$ cat config.mk
export PLATFORM = ihp-sg13g2
export DESIGN_NAME = mem_access_seq
export DESIGN_NICKNAME = d
export VERILOG_FILES = /design/src/rtl/mem_access_seq.sv
export SDC_FILE = /design/constraint.sdc
export NUM_CORES = 1
export LEC_CHECK = 0
export ABC_CLOCK_PERIOD_IN_PS = 2700
export BUFFER_PORTS_ARGS = -buffer_cell sg13g2_buf_2
export CELL_PAD_IN_SITES_DETAIL_PLACEMENT = 1
export CELL_PAD_IN_SITES_GLOBAL_PLACEMENT = 1
export CORE_ASPECT_RATIO = 1.1
export CORE_UTILIZATION = 46
export DETAILED_ROUTE_END_ITERATION = 16
export PLACE_DENSITY = 0.9
export REMOVE_ABC_BUFFERS = 1
export SYNTH_ARGS = -nofsm -noshare
export SYNTH_HDL_FRONTEND = slang
export SYNTH_SLANG_ARGS = --single-unit
$ cat constraint.sdc
create_clock -name clk -period 2.7 [get_ports clk]
set_input_delay 0.405 -clock clk [delete_from_list [all_inputs] [get_ports clk]]
set_output_delay 0.405 -clock clk [all_outputs]
set_load 0.01 [all_outputs]
$ cat src/rtl/mem_access_seq.sv
// Memory access sequencer for the multicycle CPU: arbitrates fetch/data/exception
// requests, drives the address-mux select and MemWR, and times the memory latency.
module mem_access_seq #(
  parameter int unsigned MEM_LAT = 2
) (
  input  logic       clk,
  input  logic       reset,
  input  logic       fetch_req,
  input  logic       data_req,
  input  logic       data_we,
  input  logic [1:0] data_addr_sel,
  input  logic       exc_req,
  input  logic [1:0] exc_code,
  output logic [2:0] IorDControl,
  output logic       MemWR,
  output logic       busy,
  output logic       done,
  output logic [1:0] done_src,
  output logic       ld_ir,
  output logic       ld_mdr,
  output logic       err
);

  typedef enum logic [1:0] {
    ST_IDLE     = 2'b00,
    ST_ACCESS   = 2'b01,
    ST_COMPLETE = 2'b10
  } state_e;

  localparam logic [1:0] SRC_FETCH = 2'b00;
  localparam logic [1:0] SRC_DATA  = 2'b01;
  localparam logic [1:0] SRC_EXC   = 2'b10;
  localparam logic [3:0] CNT_LAST  = 4'(MEM_LAT - 1);

  state_e     state_q, state_d;
  logic [3:0] cnt_q, cnt_d;
  logic [2:0] sel_q, sel_d;
  logic       we_q, we_d;
  logic [1:0] src_q, src_d;
  logic       illegal_s;

  logic [2:0] iord_q, iord_d;
  logic       memwr_q, memwr_d;
  logic       busy_q, busy_d;
  logic       done_q, done_d;
  logic [1:0] done_src_q, done_src_d;
  logic       ld_ir_q, ld_ir_d;
  logic       ld_mdr_q, ld_mdr_d;
  logic       err_q, err_d;

  // State, latched request attributes and registered outputs.
  always_ff @(posedge clk) begin
    if (!reset) begin
      state_q    <= ST_IDLE;
      cnt_q      <= 4'd0;
      sel_q      <= 3'b000;
      we_q       <= 1'b0;
      src_q      <= SRC_FETCH;
      iord_q     <= 3'b000;
      memwr_q    <= 1'b0;
      busy_q     <= 1'b0;
      done_q     <= 1'b0;
      done_src_q <= 2'b00;
      ld_ir_q    <= 1'b0;
      ld_mdr_q   <= 1'b0;
      err_q      <= 1'b0;
    end else begin
      state_q    <= state_d;
      cnt_q      <= cnt_d;
      sel_q      <= sel_d;
      we_q       <= we_d;
      src_q      <= src_d;
      iord_q     <= iord_d;
      memwr_q    <= memwr_d;
      busy_q     <= busy_d;
      done_q     <= done_d;
      done_src_q <= done_src_d;
      ld_ir_q    <= ld_ir_d;
      ld_mdr_q   <= ld_mdr_d;
      err_q      <= err_d;
    end
  end

  // Arbitration (exc > data > fetch) in IDLE and latency counting in ACCESS.
  always_comb begin
    state_d   = state_q;
    cnt_d     = cnt_q;
    sel_d     = sel_q;
    we_d      = we_q;
    src_d     = src_q;
    illegal_s = 1'b0;
    case (state_q)
      ST_IDLE: begin
        if (exc_req) begin
          if (exc_code == 2'b00) begin
            illegal_s = 1'b1;
          end else begin
            sel_d   = {1'b0, exc_code};
            we_d    = 1'b0;
            src_d   = SRC_EXC;
            cnt_d   = 4'd0;
            state_d = ST_ACCESS;
          end
        end else if (data_req) begin
          if (data_addr_sel == 2'b11) begin
            illegal_s = 1'b1;
          end else begin
            sel_d   = {1'b1, data_addr_sel};
            we_d    = data_we;
            src_d   = SRC_DATA;
            cnt_d   = 4'd0;
            state_d = ST_ACCESS;
          end
        end else if (fetch_req) begin
          sel_d   = 3'b000;
          we_d    = 1'b0;
          src_d   = SRC_FETCH;
          cnt_d   = 4'd0;
          state_d = ST_ACCESS;
        end else begin
          state_d = ST_IDLE;
        end
      end
      ST_ACCESS: begin
        if (cnt_q == CNT_LAST) begin
          state_d = ST_COMPLETE;
        end else begin
          cnt_d = cnt_q + 4'd1;
        end
      end
      ST_COMPLETE: begin
        state_d = ST_IDLE;
      end
      default: begin
        state_d = ST_IDLE;
        cnt_d   = 4'd0;
      end
    endcase
  end

  // Outputs derived from the next state so they line up with the state they describe.
  always_comb begin
    iord_d     = 3'b000;
    memwr_d    = 1'b0;
    busy_d     = 1'b0;
    done_d     = 1'b0;
    done_src_d = 2'b00;
    ld_ir_d    = 1'b0;
    ld_mdr_d   = 1'b0;
    err_d      = illegal_s;
    case (state_d)
      ST_IDLE: begin
        iord_d = 3'b000;
      end
      ST_ACCESS: begin
        iord_d  = sel_d;
        busy_d  = 1'b1;
        memwr_d = we_d;
      end
      ST_COMPLETE: begin
        iord_d     = sel_d;
        busy_d     = 1'b1;
        done_d     = 1'b1;
        done_src_d = src_d;
        if (src_d == SRC_FETCH) begin
          ld_ir_d = 1'b1;
        end else if (src_d == SRC_EXC) begin
          ld_mdr_d = 1'b1;
        end else begin
          ld_mdr_d = ~we_d;
        end
      end
      default: begin
        iord_d = 3'b000;
      end
    endcase
  end

  assign IorDControl = iord_q;
  assign MemWR       = memwr_q;
  assign busy        = busy_q;
  assign done        = done_q;
  assign done_src    = done_src_q;
  assign ld_ir       = ld_ir_q;
  assign ld_mdr      = ld_mdr_q;
  assign err         = err_q;

endmodule

==> run metrics, run 1 <==
root buffer cell buf_2; CTS tree done; Tap Cells 0; Hold Vio Cnt, Final 0; sequential area share after synthesis 54.0%; Layout fillers 295; post-route ant nets 0; initial antenna violation count 0; GRT Overall Usage 5.90%; mux contribution to synthesized area 0%; Die X 97.8 um; Compound-Gate Fraction of Synth Area 10.9%; fin. max-slew vios 0; max-fanout violation count 0; critical path class input pin to flip-flop; Critical Path AT 1.43 ns; TritonCTS Buffers 5; critical path endpoint category flip-flop; simple-gate share of the synthesized area 29.8%; Die ar. 10200 sq um; HPWL after DPL 3110 um; largest net degree at the start of global routing 9; Critical Path RT 2.77 ns; Hold WC Path Type flip-flop to flip-flop; Netlist cell types 27; fmax 0.735 GHz; P_leak 90.8 nW; die extent in y 104 um; Mapped Cells 125; Hold WS 0.344 ns; Initial Utilization 49.8%; CTS Sinks 22; GRT overflow 0; outcome finished clean; slowest cell delay on critical path 0.27 ns; XOR/XNOR share of the synthesized area 0%; max_slew headroom 88.7%; Post-Syn Area 2000 sq um; maximum vdd drop 1.46 mV; CP Max Fanout 7; synth warn 1; layout net count 182; Final Critical Period 1.36 ns; Routed wire per std cell 22.2 um; Post-Route WL 3820 um; Placer Congestion 0.473; Placed Area 2300 sq um; DR vias 961; top-area cell type share of the netlist area 54.0%; setup tns final 0 ns; Yosys reg bits 22; routed vias/inst 5.59; highest-delay cell along the critical path o21ai_1; share of layout cells above drive strength 1 16.3%; global-route wire length before repair 6520 um; top cells by area in the synthesized netlist dfrbpq_1, a21oi_1, o21ai_1; RSZ-0062 raised after global routing false; MaxCap Viol Count 0; WHS Path Cells 2; period utilisation layout 50.4%; cts repair resizes 0; startpoint types input pin; Placed Instances 165; DRT Pass-1 Iters 4; ant diodes 0; CTS Hold Buffers Added 0; H-tree lvl count 2; Power Dens Cells 278 nW/um^2; I/O pin count 21; biggest area consumer among synthesized cells dfrbpq_1; worst-path cell chain buf_2 > buf_1 > inv_1 > o21ai_1 > nor2_2 > nand2b_1 > a221oi_1; Register-to-Register Path Depth 5; Clk Latency, worst-skew pair 0.20 ns; Avg Inst Size Synth 16.0 sq um; design area 2350 sq um; Non-Filler Instances 172; CTS clk-pin slew, worst paths 0.07 ns; Final setup viols 0; num rows 17; main combinational cell family by area after synthesis simple AND/OR/NAND/NOR gates; Worst Skew 0.00773 ns; Setup Buffers After CTS 0; Worst Tran Pin Value 0.283 ns; Port Buffers 20; Layout area overhead 17.9%; vias in the first global route 1033; Core Area 4010 sq um; DRC 0; maximum clock path buffer count 2; Iter 0 DRT Violations 69
==> stage by stage <==
stage	util (%)	total power [mW]	worst slack [ns]
floorplan	-	0.523	1.56
global placement	57.3	0.549	1.29
detailed placement	57.3	0.553	1.11
CTS	58.7	0.659	1.35
global route	58.7	0.683	1.24
finish	58.7	0.655	1.34
==> cell type report <==
type | count | area [sq um] | share of cell area [%]
Clock buffer | 5 | 45.4 | 1.93
Clock inverter | 2 | 10.9 | 0.463
Inverter | 8 | 43.5 | 1.85
Multi-Input combinational cell | 90 | 813 | 34.5
Sequential cell | 22 | 1080 | 45.8
Tie cell | 22 | 160 | 6.78
Timing Repair Buffer | 23 | 203 | 8.64
==> synth_stat cells (all sizes together) <==
master,count
or2,3
nand2,11
nand2b,7
nor2b,6
nor4,1
nand4,1
nand3,6
tiehi,1
and3,1
o21ai,10
a221oi,1
or3,1
nor3,9
a22oi,2
inv,8
buf,4
and2,7
and4,1
a21oi,10
dfrbpq,22
nor2,12
nand3b,1
==> cell usage in the layout, fill, tap and decap left out, drive strengths merged <==
| cell | instances |
|---|---|
| a21oi | 10 |
| a221oi | 1 |
| a22oi | 2 |
| and2 | 7 |
| and3 | 1 |
| and4 | 1 |
| buf | 28 |
| dfrbpq | 22 |
| inv | 10 |
| nand2 | 11 |
| nand2b | 7 |
| nand3 | 6 |
| nand3b | 1 |
| nand4 | 1 |
| nor2 | 12 |
| nor2b | 6 |
| nor3 | 9 |
| nor4 | 1 |
| o21ai | 10 |
| or2 | 3 |
| or3 | 1 |
| tiehi | 22 |
==> power by group <==
part	total, mW	switching, mW	internal, mW
Combinational	0.0810	0.0484	0.0326
Clock	0.111	0.0711	0.0394
Sequential	0.463	0.00609	0.457
==> cells by family (layout without fill, tap and decap cells) <==
family / count (synthesis) / after routing
buffers and inverters: 12 / 38
and+or+nand+nor: 67 / 67
AOI/OAI and AO/OA: 23 / 23
DFF: 22 / 22
other: 1 / 22
==> metal layers <==
metal	up-vias	global-route usage [%]	part of all wire, %	routed length (um)
Metal5	-	0	0	0
Metal4	0	0	2.8	108
Metal3	28	8.29	41	1590
Metal2	428	16.3	56	2130
Metal1	505	-	-	-
==> state kept, by name, indices dropped and copies added, names as in the netlist <==
name and flops:
err 1, we_q 1, state_q 2, src_q 2
done_src 2, sel_q 3, IorDControl 3, busy 1
MemWR 1, ld_ir 1, cnt_q 4, ld_mdr 1
==> critical path, delay by kind of cell <==
kind / cells / cell delay (ns)
buf+inv: 3 / 0.34
simple gates: 2 / 0.30
compound gates: 2 / 0.39
==> worst paths after layout <==
kind | start | to | slack [ns]
setup reg to reg | state_q[1] | cnt_q[2] | 1.51
hold / removal | sel_q[2] | sel_q[2] | 0.34
hold reg to reg | sel_q[2] | sel_q[2] | 0.34
setup / recovery | exc_req | cnt_q[2] | 1.34
No activity file was read; power rests on OpenSTA's default activity.
==> run 2: changes to the inputs <==
--- a/config.mk
+++ b/config.mk
@@ -5,14 +5,14 @@
 export SDC_FILE = /design/constraint.sdc
 export NUM_CORES = 1
 export LEC_CHECK = 0
-export ABC_CLOCK_PERIOD_IN_PS = 2700
+export ABC_CLOCK_PERIOD_IN_PS = 1400
 export BUFFER_PORTS_ARGS = -buffer_cell sg13g2_buf_2
 export CELL_PAD_IN_SITES_DETAIL_PLACEMENT = 1
 export CELL_PAD_IN_SITES_GLOBAL_PLACEMENT = 1
 export CORE_ASPECT_RATIO = 1.1
-export CORE_UTILIZATION = 46
+export CORE_UTILIZATION = 43
 export DETAILED_ROUTE_END_ITERATION = 16
-export PLACE_DENSITY = 0.9
+export PLACE_DENSITY = 0.85
 export REMOVE_ABC_BUFFERS = 1
 export SYNTH_ARGS = -nofsm -noshare
 export SYNTH_HDL_FRONTEND = slang
==> constraint.sdc (replaced) <==
create_clock -name clk -period 1.4 [get_ports clk]
set_input_delay 0.21 -clock clk [delete_from_list [all_inputs] [get_ports clk]]
set_output_delay 0.21 -clock clk [all_outputs]
set_load 0.01 [all_outputs]
==> run metrics, run 2 (synthesized netlist as in run 1, its figures left out) <==
outcome finished clean; MaxCap Viol Count 0 (unchanged); maximum vdd drop 5.72 mV (+290%); P_leak 114 nW (+26%); global-route wire length before repair 5960 um (-8.5%); DRC 0 (unchanged); Worst Tran Pin Value 0.237 ns (-0.0451 ns); critical path endpoint category flip-flop; Power Dens Cells 534 nW/um^2 (+92%); Initial Utilization 45.6% (-4.2 points); DR vias 921 (-4.2%); Biggest register cnt_q; total power draw 1.26 mW (+92%); most common cell after layout, fill and taps aside buf_2; fin. max-slew vios 0 (unchanged); initial antenna violation count 0 (unchanged); Hold WC Path Type input pin to flip-flop; Power Internal 1.02 mW (+93%); CTS Hold Buffers Added 0 (unchanged); R2R Setup Slk 0.24 ns (-1.27 ns); layout net count 182 (unchanged); max_slew headroom 90.5% (+1.8 points); TritonCTS Buffers 5 (unchanged); CTS tree done; cts repair resizes 0 (unchanged); num rows 18 (+1); routed vias/inst 5.35 (-4.2%); WHS Path Cells 3 (+1); most frequent cells in the layout buf_2, dfrbpq_1, tiehi, nand2_1; Routed wire per std cell 21.5 um (-3.0%); Final setup viols 0 (unchanged); Tap Cells 0 (unchanged); GRT Overall Usage 5.33% (-0.57 points); Core Area 4380 sq um (+9.1%); post-route ant nets 0 (unchanged); startpoint types flip-flop; RSZ-0062 raised after global routing false; sw power 0.236 mW (+88%); sequential share of power 71.2% (+0.4 points); sw frac 18.7% (-0.43 points); Worst Skew 0.00646 ns (-0.00127 ns); die extent in y 106 um (+2.3%); critical path class flip-flop to flip-flop; Clk Latency, worst-skew pair 0.20 ns (about the same); CTS clk-pin slew, worst paths 0.06 ns (about the same); portion of total power attributed to combinational logic 12.3% (about the same); CTS Sinks 22 (unchanged); root buffer cell buf_2; Port Buffers 20 (unchanged); final core occ 53.8% (-4.9 points); Die ar. 10600 sq um (+4.5%); Iter 0 DRT Violations 105 (+52%); crit path from state_q[0]; Final Critical Period 1.16 ns; max-fanout violation count 0 (unchanged); HPWL after DPL 3000 um (-3.4%); Placed Instances 165 (unchanged); Setup Buffers After CTS 0 (unchanged); setup tns final 0 ns (unchanged); share of layout cells above drive strength 1 16.3% (unchanged); Register-to-Register Path Depth 5 (unchanged); max reg flops 4 (unchanged); Critical Path RT 1.45 ns (-1.32 ns); vias in the first global route 961 (-7.0%); ant diodes 0 (unchanged); startpoint of the worst register-to-register path state_q[0]; period utilisation layout 82.6%; Placer Congestion 0.452 (-4.5%); Clock Power Share 16.5% (-0.4 points); H-tree lvl count 2 (unchanged); CP Max Fanout 8 (+1); Non-Filler Instances 172 (unchanged); worst hold start reset; Post-Route WL 3710 um (-3.0%); Layout area overhead 17.9% (unchanged); DRT Pass-1 Iters 4 (unchanged); Critical Path AT 1.21 ns (-0.22 ns); I/O pin count 21 (unchanged); maximum clock path buffer count 2 (unchanged); fmax 0.865 GHz; Die X 100 um (+2.2%); Hold Vio Cnt, Final 0 (unchanged); Hold WS 0.201 ns (-0.143 ns); largest net degree at the start of global routing 9 (unchanged); GRT overflow 0 (unchanged)
==> run 2: cell counts in the layout (fill, tap and decap cells not counted) <==
Identical to the previous run, type by type.
==> run 2: final timing paths <==
path | to
hold / removal | cnt_q[3]
hold reg to reg | cnt_q[1]
setup reg to reg | cnt_q[2]
setup / recovery | cnt_q[2]
==> run 2: final cells by class <==
cell class,instances,area (sq um)
Clock inverter,2,10.9
Clock buffer,5,45.4
Multi-Input combinational cell,90,813
Sequential cell,22,1080
Timing Repair Buffer,23,203
Inverter,8,43.5
Tie cell,22,160
Fill cell,329,2020
==> run 2: power by group through the flow <==
stage / clock, mW / sequential [mW] / combinational, mW
2_1_floorplan: 0 / 0.911 / 0.0970
3_3_place_gp: 0 / 0.910 / 0.148
3_5_place_dp: 0 / 0.911 / 0.153
4_1_cts: 0.218 / 0.894 / 0.154
5_1_grt: 0.239 / 0.894 / 0.177
6_report: 0.208 / 0.895 / 0.155
==> run 2: critical path: stages, from the launching register on <==
cell and delay (ns):
dfrbpq_1 0.26, nor2_2 0.16, o21ai_1 0.17, nor2_2 0.18, o21ai_1 0.09, a221oi_1 0.16
==> run 2: layer usage <==
layer / vias up / part of all wire, % / routed length (um) / track usage [%]
Metal4: 0 / 3.7 / 137 / 0
Metal3: 22 / 37 / 1360 / 7.10
Metal2: 392 / 60 / 2210 / 15.2
Metal5: - / 0 / 0 / 0
Metal1: 507 / - / - / -
==> run 2: through the flow <==
step / setup WS (ns) / area, sq um
floorplan: 0.449 / 2090
global placement: 0.249 / 2300
detailed placement: 0.188 / 2300
CTS: 0.238 / 2350
global route: 0.0952 / 2350
finish: 0.244 / 2350
